[src/rtl/lbist_controller.sv]
// rtl/lbist_controller.sv - logic BIST session controller: LFSR pattern source, 16-bit MISR, golden compare
module lbist_controller #(
    parameter int unsigned PAT_COUNT  = 256,
    parameter logic [35:0] LFSR_SEED  = 36'h0_0000_0001,
    parameter logic [15:0] GOLDEN_SIG = 16'h0000
) (
    input  logic        clk,
    input  logic        rst_n,
    input  logic        start,
    input  logic        abort,
    input  logic [6:0]  cut_out,
    output logic [35:0] cut_in,
    output logic        test_mode,
    output logic        busy,
    output logic        done,
    output logic        pass,
    output logic [15:0] signature
);

    typedef enum logic [2:0] {
        ST_IDLE,
        ST_INIT,
        ST_RUN,
        ST_COMPARE,
        ST_DONE
    } state_t;

    // An all-zero seed would lock the LFSR, so substitute 1.
    localparam logic [35:0] SEED_EFF = (LFSR_SEED == 36'h0) ? 36'h1 : LFSR_SEED;
    localparam logic [15:0] LAST_IDX = 16'(PAT_COUNT - 1);

    state_t      r_state;
    logic [35:0] r_lfsr;
    logic [15:0] r_misr;
    logic [15:0] r_count;
    logic [35:0] r_cut_in;
    logic        r_test_mode;
    logic        r_busy;
    logic        r_done;
    logic        r_pass;

    logic [35:0] w_lfsr_next;
    logic [15:0] w_misr_next;
    logic        w_last;

    assign w_lfsr_next = {r_lfsr[34:0], r_lfsr[35] ^ r_lfsr[24]};
    assign w_misr_next = {r_misr[14:0], r_misr[15] ^ r_misr[14] ^ r_misr[12] ^ r_misr[3]}
                         ^ {9'b0, cut_out};
    assign w_last      = (r_count == LAST_IDX);

    // Session FSM; outputs are registered alongside the state so they change only with it.
    always_ff @(posedge clk or negedge rst_n) begin
        if (!rst_n) begin
            r_state     <= ST_IDLE;
            r_lfsr      <= 36'h0;
            r_misr      <= 16'h0;
            r_count     <= 16'h0;
            r_cut_in    <= 36'h0;
            r_test_mode <= 1'b0;
            r_busy      <= 1'b0;
            r_done      <= 1'b0;
            r_pass      <= 1'b0;
        end else if (abort && (r_state != ST_IDLE)) begin
            // Abort wins over every transition; MISR is left as captured so far.
            r_state     <= ST_IDLE;
            r_cut_in    <= 36'h0;
            r_test_mode <= 1'b0;
            r_busy      <= 1'b0;
            r_done      <= 1'b0;
            r_pass      <= 1'b0;
        end else begin
            case (r_state)
                ST_IDLE: begin
                    if (start && !abort) begin
                        r_state     <= ST_INIT;
                        r_test_mode <= 1'b1;
                        r_busy      <= 1'b1;
                    end
                end
                ST_INIT: begin
                    r_lfsr   <= SEED_EFF;
                    r_misr   <= 16'h0;
                    r_count  <= 16'h0;
                    r_pass   <= 1'b0;
                    r_cut_in <= SEED_EFF;
                    r_state  <= ST_RUN;
                end
                ST_RUN: begin
                    r_misr  <= w_misr_next;
                    r_lfsr  <= w_lfsr_next;
                    r_count <= r_count + 16'd1;
                    if (w_last) begin
                        r_state  <= ST_COMPARE;
                        r_cut_in <= 36'h0;
                    end else begin
                        r_cut_in <= w_lfsr_next;
                    end
                end
                ST_COMPARE: begin
                    r_pass  <= (r_misr == GOLDEN_SIG);
                    r_busy  <= 1'b0;
                    r_done  <= 1'b1;
                    r_state <= ST_DONE;
                end
                ST_DONE: begin
                    // Start must drop before another session can be requested.
                    if (!start) begin
                        r_state     <= ST_IDLE;
                        r_done      <= 1'b0;
                        r_test_mode <= 1'b0;
                    end
                end
                default: begin
                    r_state     <= ST_IDLE;
                    r_cut_in    <= 36'h0;
                    r_test_mode <= 1'b0;
                    r_busy      <= 1'b0;
                    r_done      <= 1'b0;
                end
            endcase
        end
    end

    assign cut_in    = r_cut_in;
    assign test_mode = r_test_mode;
    assign busy      = r_busy;
    assign done      = r_done;
    assign pass      = r_pass;
    assign signature = r_misr;

endmodule
[config.mk]
export PLATFORM = ihp-sg13g2
export DESIGN_NAME = lbist_controller
export DESIGN_NICKNAME = d
export VERILOG_FILES = /design/src/rtl/lbist_controller.sv
export SDC_FILE = /design/constraint.sdc
export NUM_CORES = 1
export LEC_CHECK = 0
export ABC_AREA = 1
export BUFFER_PORTS_ARGS = -buffer_cell sg13g2_buf_1
export CORE_MARGIN = 22
export CORE_UTILIZATION = 40
export DETAILED_ROUTE_END_ITERATION = 7
export PLACE_DENSITY = 0.68
export SLEW_MARGIN = 20
export SYNTH_ARGS = -nofsm -noshare
export SYNTH_HDL_FRONTEND = slang
export SYNTH_SLANG_ARGS = --single-unit
[constraint.sdc]
create_clock -name clk -period 2.2 [get_ports clk]
set_clock_uncertainty 0.15 [all_clocks]
set_input_delay 0.44 -clock clk [delete_from_list [all_inputs] [get_ports clk]]
set_output_delay 0.44 -clock clk [all_outputs]
set_load 0.01 [all_outputs]
======== Word level (Yosys, flattened, before mapping) ========
Cells that the tools add are included.
W data, S select, Z words.
word-level totals
  register bits ........................... 111
  bits of input ports ..................... 11
  output and inout port bits .............. 56
  word-level logic and storage cells ...... 66
operators by class
  add/subtract/negate cells ............... 1
  equal/unequal tests ..................... 12
  mux-type cells .......................... 21
  bitwise logic cells ..................... 6
  reduce and logical (&&, ||, !) cells .... 17
operators with widths
  cell                     count
  $pmux W36 S3             1
  $mux W36                 2
  $pmux W36 S2             1
  $pmux W16 S2             2
  $add A16 B1 Y16 const B  1
  $eq A16 B8 Y1 const B    1
  $logic_not A16 Y1        1
  $xor A16 B7 Y16          1
  $pmux W3 S5              1
  $mux W3                  4
  $reduce_or A3 Y1         4
  $ne A3 B3 Y1 const B     3
  $ne A2 B1 Y1 const B     4
  $eq A3 B2 Y1 const B     2
  $mux W1                  6
  $pmux W1 S3              2
  $reduce_and A2 Y1        3
  $reduce_and A3 Y1        2
  $reduce_bool A3 Y1       2
  $pmux W1 S2              2
  $xor A1 B1 Y1            4
  $eq A3 B1 Y1 const B     1
  $eq A3 B3 Y1 const B     1
  $logic_not A3 Y1         1
  other kinds (4)          5

======== Longest topological paths before layout ========
Gate-level depths: netlist of the first run.
  depth after elaboration ................. 5
  mapped depth ............................ 11
  gate-level depth less buffers ........... 11

======== Worst setup path before layout of the first run ========
OpenSTA, ideal clock, no wires.
  path kind ............................... input to register
  start ................................... input port abort
  end ..................................... register r_count[14]
  arrival ................................. 1.370 ns
  required time ........................... 1.930 ns
  path slack .............................. 0.560 ns
  stages on the path ...................... 9
  buffers on the path ..................... 0
  cells stage by stage .................... nor2_2 > nand3_1 > nand2_2 > nand4_1 > nor4_2 > inv_1 > nor2_2 > nor2_1 > nor2_1
on the way
  cells in the longest elaborated chain, start to end .. 3
RTL lines
  item                                RTL line  text
  from (decl)                         10        input logic abort,
  $logic_and A1 B1 Y1                 63        end else if (abort && (r_state != ST_IDLE)) begin
  $not A1 Y1 (no source line)         -
  $reduce_and A2 Y1 (no source line)  -
  to (signal assigned)                91        r_count <= r_count + 16'd1;
  to (decl)                           35        logic [15:0] r_count;
No other way between the ends.
A chain may end at the register's enable or synchronous reset.

======== Worst setup path in the final report of the first run ========
  start ................................... register r_count[0]
  end ..................................... register r_count[14]
on the way
  cells in the longest elaborated chain, start to end .. 2
RTL lines
  item             RTL line  text
  $add A16 B1 Y16  91
  $pmux W16 S2     72        case (r_state)
No other way between the ends.

==> results of run 1 <==
==> sequential cells by signal, summed over array words and instances, names as in the netlist <==
| name | count |
|---|---|
| busy | 1 |
| cut_in | 36 |
| done | 1 |
| pass | 1 |
| r_count | 16 |
| r_lfsr | 36 |
| r_state | 3 |
| signature | 16 |
| test_mode | 1 |
==> logic make-up after synthesis <==
group	after synthesis
XOR/XNOR	10
AO/OA/AOI/OAI	96
AND/OR/NAND/NOR	182
flip-flops	111
buffers and inverters	95
==> tightest hold or removal path, cell delays in order (launching register included) <==
cell	delay (ps)
dfrbpq_1	170
nand2_1	40
o21ai_1	40
==> worst paths after layout <==
check	from	end	cells after the start
max reg2reg	r_count[0]	r_count[14]	10
max in group asynchronous	rst_n	r_lfsr[21]	4
max	r_count[0]	r_count[14]	10
min reg2reg	cut_in[22]	cut_in[22]	2
min	cut_in[22]	cut_in[22]	2
min in group asynchronous	rst_n	r_lfsr[10]	2
==> metal layers <==
layer	routed length, um	part of all wire	vias up	global-route usage
Metal2	8350	0.56	1613	0.149
Metal3	6430	0.43	48	0.0867
Metal1	-	-	1904	-
Metal5	0	0	-	0
Metal4	261	0.017	0	0.000250
==> power by group through the flow <==
stage               Sequential (mW)  Combinational [mW]  Clock, mW
finish                         3.24               0.866       1.63
global route                   3.26               0.976       1.72
CTS                            3.24               0.883       1.65
detailed placement             3.26               0.875          0
global placement               3.26               0.864          0
floorplan                      3.27               0.471          0
==> cell type report <==
| class | instances | area share |
|---|---|---|
| Multi-Input combinational cell | 288 | 0.248 |
| Sequential cell | 111 | 0.540 |
| Clock inverter | 1 | 0.000541 |
| Clock buffer | 17 | 0.0745 |
| Inverter | 76 | 0.0411 |
| Timing Repair Buffer | 123 | 0.0954 |
==> cell usage after synthesis, types with 5 or more instances <==
library cell  count
buf_1            19
o21ai_1          90
xor2_1            6
inv_1            76
nor2_1           27
dfrbpq_1        111
nand2_1         101
nor3_1           18
nor2b_1           5
nand3_1          13
==> through the flow <==
stage | setup WS (ps) | hold WS, ps | instance area, um2 | cells | util
finish | 449 | 137 | 10100 | 616 | 0.482
global route | 319 | 150 | 10100 | 616 | 0.482
CTS | 480 | 139 | 10100 | 616 | 0.482
detailed placement | 328 | 130 | 9310 | 598 | 0.445
global placement | 423 | 126 | 9310 | 598 | 0.445
floorplan | 560 | 118 | 8480 | 494 | -
==> results.tsv, run 1 <==
stage	metric	value	unit
yosys	synth-simple-area-share	0.174	
setup_path	cp_slowest_cell	nand4_1	
floorplanning	core_area	0.0209	mm2
setup_path	max_stage_delay	300	ps
route	dr.pass1.iters	4	
pwr	p_switching	1.19	mW
pwr	leakage	732	nW
setup_path	path_delay_family	simple AND/OR/NAND/NOR gates	
yosys	ys_types	22	
sta	final.min_clock_period	1750	ps
floorplanning	start_util	0.406	
sta	setup_viol	0	
pwr	internal_power	4.53	mW
clock_network	postCtsHoldBufs	0	
setup_path	start_kind	flop	
route	avgRoutedWirePerCell	24.4	um
setup_path	path_cells	nand2_1, nor2_1, nand3_1, nor3_1, nand4_1, nor4_2, inv_1, nor2_2, nor2_1, nor2_1	
yosys	synth_top_cell_by_area	dfrbpq_1	
place	place.gp.congestion	0.504	
final_layout	multi_input_area	0.00249	mm2
clock_network	path_clk_slew	30	ps
grt	grt_usage	0.0572	
setup_path	arrival	1780	ps
route	drc	0	
floorplanning	io_pins	67	
sta	fmax	0.571	GHz
yosys	synth_comb_area_leader	simple AND/OR/NAND/NOR gates	
clock_network	cts_resized	0	
place	port_buffers	66	
floorplanning	dieArea	0.0360	mm2
floorplanning	placementRows	38	
route	wirelength	15.0	mm
pwr	sw_frac_of_total	0.208	
flow_run	maxCapViolations	0	
grt	grt_max_degree	17	
yosys	netlist_area	0.00848	mm2
clock_network	clk_path_buf_depth	2	
floorplanning	taps	0	
sta	fin_setup_tns	0	ps
route	drtAntennaViolNets	0	
yosys	synthTopCellsByArea	dfrbpq_1 (64%), o21ai_1 (9.6%), nand2_1 (8.6%), inv_1 (4.9%), nor2_1 (2.3%)	
yosys	synth_xor_area_frac	0.0171	
floorplanning	die_h	190	um
final_layout	fillers	1202	
final_layout	drive_gt1_frac	0.0552	
yosys	ys_warn_count	1	
pwr	clkPwrFrac	0.284	
sta	slew_violations	0	
route	via_count	3565	
route	vias_per_cell	5.79	
sta	rsz0062_at_grt	false	
floorplanning	die_x	190	um
sta	tightest_slew	531	ps
yosys	synth_compound_area_frac	0.103	
grt	grt_pass1_vias	3721	
final_layout	final_common_cell	buf_1	
yosys	synthCells	494	
setup_path	critPathKind	reg -> reg	
sta	drv_fanout	1	
grt	grt_pass1_wl	23.9	mm
final_layout	diodes	0	
final_layout	finalNetCount	628	
setup_path	cp_common_cell	nor2_1	
clock_network	numCtsBuffers	17	
final_layout	seq_area	0.00544	mm2
setup_path	critPathMaxFanout	4	
setup_path	cp-end-kind	flop	
grt	antenna_found_initial	0	
setup_path	critPathRequiredTime	2220	ps
final_layout	final_cell_mix	buf_1 (113), dfrbpq_1 (111), nand2_1 (101), o21ai_1 (90), inv_1 (77)	
grt	grt-ovfl-total	0	
pwr	combPwrFrac	0.151	
clock_network	postCtsSetupBuffers	0	
clock_network	clock_latency	290	ps
pwr	power	5.73	mW
sta	finalHoldViolations	0	
yosys	synth_seq_area_share	0.641	
pwr	p_per_area	569	mW/mm2
hold_path	hold_path.class	reg -> reg	
pwr	seq_power_share	0.565	
final_layout	area_growth	18.6	%
yosys	synthMuxAreaShare	0	
status	status	finished with violations	
status	violations	max-fanout violations	
yosys	mappedNetlistNets	505	
yosys	synthFlopType	dfrbpq_1	
route	drtIter0Drc	174	
setup_path	r2r_slack	450	ps
sta	fin_crit_sh	0.796	
yosys	synth.top_cell.area_share	0.641	
clock_network	tritoncts	done	
clock_network	root_buffer	buf_8	
sta	slew_headroom	0.788	
yosys	synth_seq_cells	111	
clock_network	cts_sinks	111	
place	hpwl	11.8	mm
clock_network	htree_levels	4	
setup_path	critPathBufInv	1	
yosys	avgSynthCellArea	17.2	um2
pwr	vdd_drop_max	6.96	mV
Power figures use the tool's default switching activity.
==> inputs of run 2 (changes only) <==
--- a/config.mk
+++ b/config.mk
@@ -10,7 +10,7 @@
 export CORE_MARGIN = 22
 export CORE_UTILIZATION = 40
 export DETAILED_ROUTE_END_ITERATION = 7
-export PLACE_DENSITY = 0.68
+export PLACE_DENSITY = 0.7
 export SLEW_MARGIN = 20
 export SYNTH_ARGS = -nofsm -noshare
 export SYNTH_HDL_FRONTEND = slang
==> constraint.sdc (replaced) <==
create_clock -name clk -period 1.4 [get_ports clk]
set_clock_uncertainty 0.15 [all_clocks]
set_input_delay 0.28 -clock clk [delete_from_list [all_inputs] [get_ports clk]]
set_output_delay 0.28 -clock clk [all_outputs]
set_load 0.01 [all_outputs]
==> run 2 against run 1 <==
  * Critical path depth is 1 higher
  * Non-clock buffer count increased by 43
  * Die area is the same
  * Total power is 62% higher
  * Global-route usage grew 0.19 points
  * Largest cell class unchanged
  * Sequential share of layout area is 3.2 points lower
  * The flow finishes with violations (max-fanout violations, negative setup slack)
  * Via count rose by 5.6%
  * Clock power grew 58%
  * First-iteration DRC count is 22% lower
  * Routed wire length up 3.4%
  * Critical endpoint unchanged
==> results.tsv, run 2 (synthesis results as in run 1) <==
stage	metric	value	unit
clock_network	cts_sinks	111	
setup_path	cp-end-kind	flop	
setup_path	start_kind	flop	
sta	tightest_slew	280	ps
place	hpwl	11.9	mm
setup_path	critPathBufInv	2	
status	status	finished with violations	
final_layout	multi_input_area	0.00256	mm2
setup_path	r2r_end	r_count[14]	
floorplanning	start_util	0.406	
place	place.gp.congestion	0.506	
sta	fin_setup_tns	-177	ps
floorplanning	dieArea	0.0360	mm2
final_layout	fin_util	0.513	
hold_path	min_to	r_state[2]	
sta	fin_crit_sh	1.04	
hold_path	hold_path.class	in -> reg	
pwr	leakage	704	nW
setup_path	r2r_slack	-50	ps
clock_network	tritoncts	done	
status	violations	max-fanout violations, negative setup slack	
setup_path	path_delay_family	simple AND/OR/NAND/NOR gates	
final_layout	fillers	1159	
place	place_inst	628	
sta	setup_viol	4	
setup_path	arrival	1470	ps
floorplanning	io_pins	67	
setup_path	critPathKind	reg -> reg	
final_layout	final_common_cell	buf_1	
setup_path	r2r_start	r_count[1]	
setup_path	rr_worst_depth	11	
sta	drv_fanout	1	
grt	grt_usage	0.0591	
final_layout	final_cell_mix	buf_1 (122), dfrbpq_1 (107), nand2_1 (98), o21ai_1 (90), inv_1 (75)	
sta	slew_violations	0	
pwr	power	9.30	mW
setup_path	critPathRequiredTime	1420	ps
route	wl_metal2	8.67	mm
clock_network	clock_latency	300	ps
grt	grt_pass1_vias	3869	
floorplanning	placementRows	38	
sta	fmax	0.689	GHz
final_layout	finalNetCount	671	
final_layout	diodes	0	
pwr	p_per_area	867	mW/mm2
route	via_count	3765	
sta	setup_ws	-50.9	ps
route	avgRoutedWirePerCell	23.6	um
sta	rsz0062_at_grt	true	
sta	final.min_clock_period	1450	ps
clock_network	htree_levels	4	
pwr	vdd_drop_max	14.8	mV
final_layout	seq_area	0.00545	mm2
grt	grt-ovfl-total	0	
clock_network	numCtsBuffers	17	
floorplanning	core_area	0.0209	mm2
clock_network	postCtsHoldBufs	0	
grt	grt_pass1_wl	24.8	mm
route	drtIter0Drc	135	
setup_path	path_cells	nand2_2, nor2_2, nand3_1, nor3_2, nand4_1, buf_2, nor4_2, inv_1, nor2_2, nor2_1, nor2_1	
route	vias_per_cell	5.71	
clock_network	path_clk_slew	30	ps
hold_path	holdPathStages	3	
route	wirelength	15.5	mm
flow_run	maxCapViolations	0	
route	drtAntennaViolNets	0	
route	dr.pass1.iters	4	
final_layout	area_growth	26.3	%
final_layout	drive_gt1_frac	0.134	
setup_path	cp_slowest_cell	dfrbpq_2	
final_layout	fin_cells	659	
grt	antenna_found_initial	0	
route	wl_metal4	341	um
clock_network	root_buffer	buf_8	
place	port_buffers	66	
hold_path	worstHoldStart	start	
floorplanning	die_h	190	um
setup_path	max_stage_delay	190	ps
clock_network	clk_path_buf_depth	2	
route	dr_wl_metal3	6.53	mm
sta	finalHoldViolations	0	
floorplanning	die_x	190	um
floorplanning	taps	0	
sta	slew_headroom	0.888	
route	drc	0	
setup_path	critPathMaxFanout	3	
place	preCtsSetupSlack	-131	ps
grt	grt_max_degree	17	
## run 2: cell count changes in the layout (fill, tap and decap cells not counted), sizes merged
cell / before / now
buf: 140 / 183
## run 2: power breakdown
| part | total [mW] | switching [mW] | internal, mW |
|---|---|---|---|
| Sequential | 5.11 | 0.199 | 4.91 |
| Combinational | 1.62 | 0.935 | 0.684 |
| Clock | 2.57 | 0.860 | 1.71 |
## run 2: metrics by stage
stage / instance area (um2) / hold slack [ps]
4_1_cts: 10600 / 21.2
3_5_place_dp: 9740 / 131
2_1_floorplan: 8480 / 118
6_report: 10700 / 46.3
5_1_grt: 10700 / 52.6
3_3_place_gp: 9740 / 126
## run 2: routing by layer
layer | GRT usage | part of all wire | vias up
Metal5 | 0 | 0 | -
Metal4 | 0 | 0.022 | 0
Metal3 | 0.0904 | 0.42 | 54
Metal1 | - | - | 1994
Metal2 | 0.153 | 0.56 | 1717
## run 2: area by class of cell
type | instances | share of cell area
flip-flops and latches | 111 | 0.508
multi-input cells | 288 | 0.239
repair buffers | 166 | 0.143
clock buffers | 17 | 0.0699
inverters | 76 | 0.0389
clock inverters | 1 | 0.000508
## run 2: timing repair
item,4_1_cts,5_1_grt
gates resized for setup,9,23
endpoints found under the hold margin,0,0
endpoints found under the setup margin,45,76
setup buffers,6,7
pin swaps,4,8
## run 2: worst max-delay path by stage
stage,slack [ps],cells past startpoint,from,endpoint
3_3_place_gp,-90,10,abort,r_count[5]
5_1_grt,-190,10,r_count[0],r_count[13]
2_1_floorplan,-70,9,abort,r_count[14]
4_1_cts,-70,11,r_count[0],r_count[15]
3_5_place_dp,-130,10,abort,r_count[3]
6_report,-50,11,r_count[1],r_count[14]
## run 2: worst min-delay path, stage by stage
cell and delay [ps]:
buf_1 60, nand2_1 60, nand2_1 50
==> inputs of run 3 (changes only) <==
--- a/config.mk
+++ b/config.mk
@@ -7,10 +7,13 @@
 export LEC_CHECK = 0
 export ABC_AREA = 1
 export BUFFER_PORTS_ARGS = -buffer_cell sg13g2_buf_1
+export CAP_MARGIN = 20
 export CORE_MARGIN = 22
 export CORE_UTILIZATION = 40
 export DETAILED_ROUTE_END_ITERATION = 7
+export HOLD_SLACK_MARGIN = 0.15
 export PLACE_DENSITY = 0.7
+export SETUP_SLACK_MARGIN = 0.4
 export SLEW_MARGIN = 20
 export SYNTH_ARGS = -nofsm -noshare
 export SYNTH_HDL_FRONTEND = slang
==> run 3 against run 2 <==
  * The flow still finishes with violations (max-fanout violations, negative setup slack)
  * First-iteration DRC count increased by 150%
  * Utilization increased by 14 points
  * Combinational power increased by 130%
  * Total power increased by 23%
  * Final cell count increased by 15%
  * Largest cell class unchanged
  * Global-route usage increased by 1.2 points
  * Critical endpoint is now r_count[11]
  * Clock power about the same
  * Sequential cell count unchanged
==> results.tsv, run 3 (synthesis results as in run 1) <==
stage	metric	value	unit
status	status	finished with violations	
status	violations	max-fanout violations, negative setup slack	
grt	grt_pass1_vias	4315	
floorplanning	placementRows	38	
pwr	combPwrFrac	0.323	
floorplanning	dieArea	0.0360	mm2
pwr	leakage	613	nW
setup_path	r2r_slack	-210	ps
setup_path	arrival	1620	ps
clock_network	root_buffer	buf_8	
place	place_inst	617	
sta	drv_fanout	1	
pwr	vdd_drop_max	26.3	mV
final_layout	fillers	887	
grt	grt_pass1_wl	29.5	mm
setup_path	critPathMaxFanout	2	
setup_path	cp_slowest_cell	dfrbpq_1	
sta	slew_headroom	0.903	
setup_path	startpoint	r_count[1]	
sta	setup_ws	-209	ps
floorplanning	die_h	190	um
place	port_buffers	66	
route	avgRoutedWirePerCell	27.9	um
place	place.gp.congestion	0.540	
final_layout	final_common_cell	buf_1	
sta	fin_crit_sh	1.15	
final_layout	fin_cells	758	
sta	rsz0062_at_grt	true	
floorplanning	io_pins	67	
sta	slew_violations	0	
place	hpwl	12.1	mm
clock_network	cts_sinks	111	
sta	tightest_slew	244	ps
floorplanning	taps	0	
route	drtAntennaViolNets	0	
final_layout	area_growth	61.8	%
route	wirelength	21.1	mm
sta	fmax	0.621	GHz
hold_path	hold_path.class	in -> reg	
place	place_area	0.00955	mm2
route	drtIter0Drc	331	
pwr	sw_frac_of_total	0.227	
setup_path	r2r_end	r_count[11]	
clock_network	numCtsBuffers	17	
setup_path	cp-endpoint	r_count[11]	
final_layout	multi_input_area	0.00291	mm2
setup_path	r2r_start	r_count[1]	
route	dr.pass1.iters	4	
final_layout	finalNetCount	770	
setup_path	max_stage_delay	190	ps
sta	finalHoldViolations	0	
pwr	clkPwrFrac	0.226	
final_layout	final_cell_mix	buf_1 (96), o21ai_1 (90), dfrbpq_1 (73), inv_1 (66), buf_2 (60)	
setup_path	path_cells	nand2_2, nor2_2, nand3_1, buf_4, nor3_2, nand4_1, buf_2, buf_8, buf_1, buf_8, nor2_2, nor2_2, nor3_2	
pwr	p_per_area	836	mW/mm2
route	via_count	4517	
setup_path	start_kind	flop	
grt	grt_max_degree	17	
sta	timing.hold.ws	46.7	ps
floorplanning	die_x	190	um
final_layout	diodes	0	
setup_path	cp-end-kind	flop	
route	vias_per_cell	5.96	
route	drc	0	
floorplanning	core_area	0.0209	mm2
clock_network	clk_path_buf_depth	2	
flow_run	maxCapViolations	0	
setup_path	cp_common_cell	nor2_2	
final_layout	fin_area	0.0137	mm2
grt	antenna_found_initial	0	
sta	fin_setup_tns	-6500	ps
setup_path	critPathKind	reg -> reg	
setup_path	critPathRequiredTime	1410	ps
grt	grt_usage	0.0716	
clock_network	clock_latency	300	ps
clock_network	path_clk_slew	30	ps
sta	final.min_clock_period	1610	ps
setup_path	rr_worst_depth	13	
clock_network	tritoncts	done	
final_layout	seq_area	0.00551	mm2
pwr	seq_power_share	0.451	
clock_network	postCtsHoldBufs	32	
final_layout	drive_gt1_frac	0.401	
floorplanning	start_util	0.406	
clock_network	htree_levels	4	
pwr	p_switching	2.61	mW
sta	setup_viol	100	
grt	grt-ovfl-total	0	
pwr	internal_power	8.87	mW
run 3: how the worst min path moves through the flow:
stage | start | to | slack (ps) | cells after the start
floorplan | r_lfsr[0] | r_lfsr[0] | 120 | 2
global placement | cut_in[9] | cut_in[9] | 130 | 2
detailed placement | cut_in[6] | cut_in[6] | 130 | 2
CTS | start | r_state[2] | 30 | 3
global route | start | r_state[2] | 20 | 3
finish | start | r_state[2] | 50 | 3
run 3: power by group through the flow:
stage	combinational [mW]	sequential, mW	clock (mW)
final	3.71	5.18	2.59
after global routing	3.90	5.20	2.72
after CTS	3.00	5.12	2.60
after detailed placement	1.55	5.13	0
after global placement	1.50	5.11	0
after floorplan	0.846	5.14	0
run 3: layout make-up:
| type | instances | share of cell area |
|---|---|---|
| multi-input cells | 288 | 0.212 |
| clock buffers | 17 | 0.0546 |
| flip-flops and latches | 111 | 0.401 |
| inverters | 76 | 0.0338 |
| repair buffers | 265 | 0.298 |
| clock inverters | 1 | 0.000397 |
run 3: per-layer routing:
| layer | routed length (um) | vias up | share of wire | track usage |
|---|---|---|---|---|
| Metal5 | 0 | - | 0 | 0 |
| Metal4 | 1150 | 0 | 0.054 | 0.00175 |
| Metal3 | 7940 | 182 | 0.38 | 0.0985 |
| Metal2 | 12000 | 2127 | 0.57 | 0.198 |
| Metal1 | - | 2208 | - | - |
run 3: worst max-delay path: cells and delay by family (launching register included):
family	cells	cell delay [ps]
flops	1	190
buf+inv	5	460
simple gates	8	670
run 3: metrics by stage:
stage	worst slack (ps)	utilization	power, mW
finish	-209	0.657	11.5
floorplan	-70.0	-	5.98
CTS	-48.7	0.599	10.7
global route	-360	0.657	11.8
global placement	-162	0.457	6.61
detailed placement	-183	0.457	6.68
run 3: repair_timing:
item | CTS | global route
endpoints found under the setup margin | 165 | 167
setup buffers | 39 | 52
endpoints found under the hold margin | 34 | 4
gates resized for setup | 192 | 161
pin swaps | 28 | 34
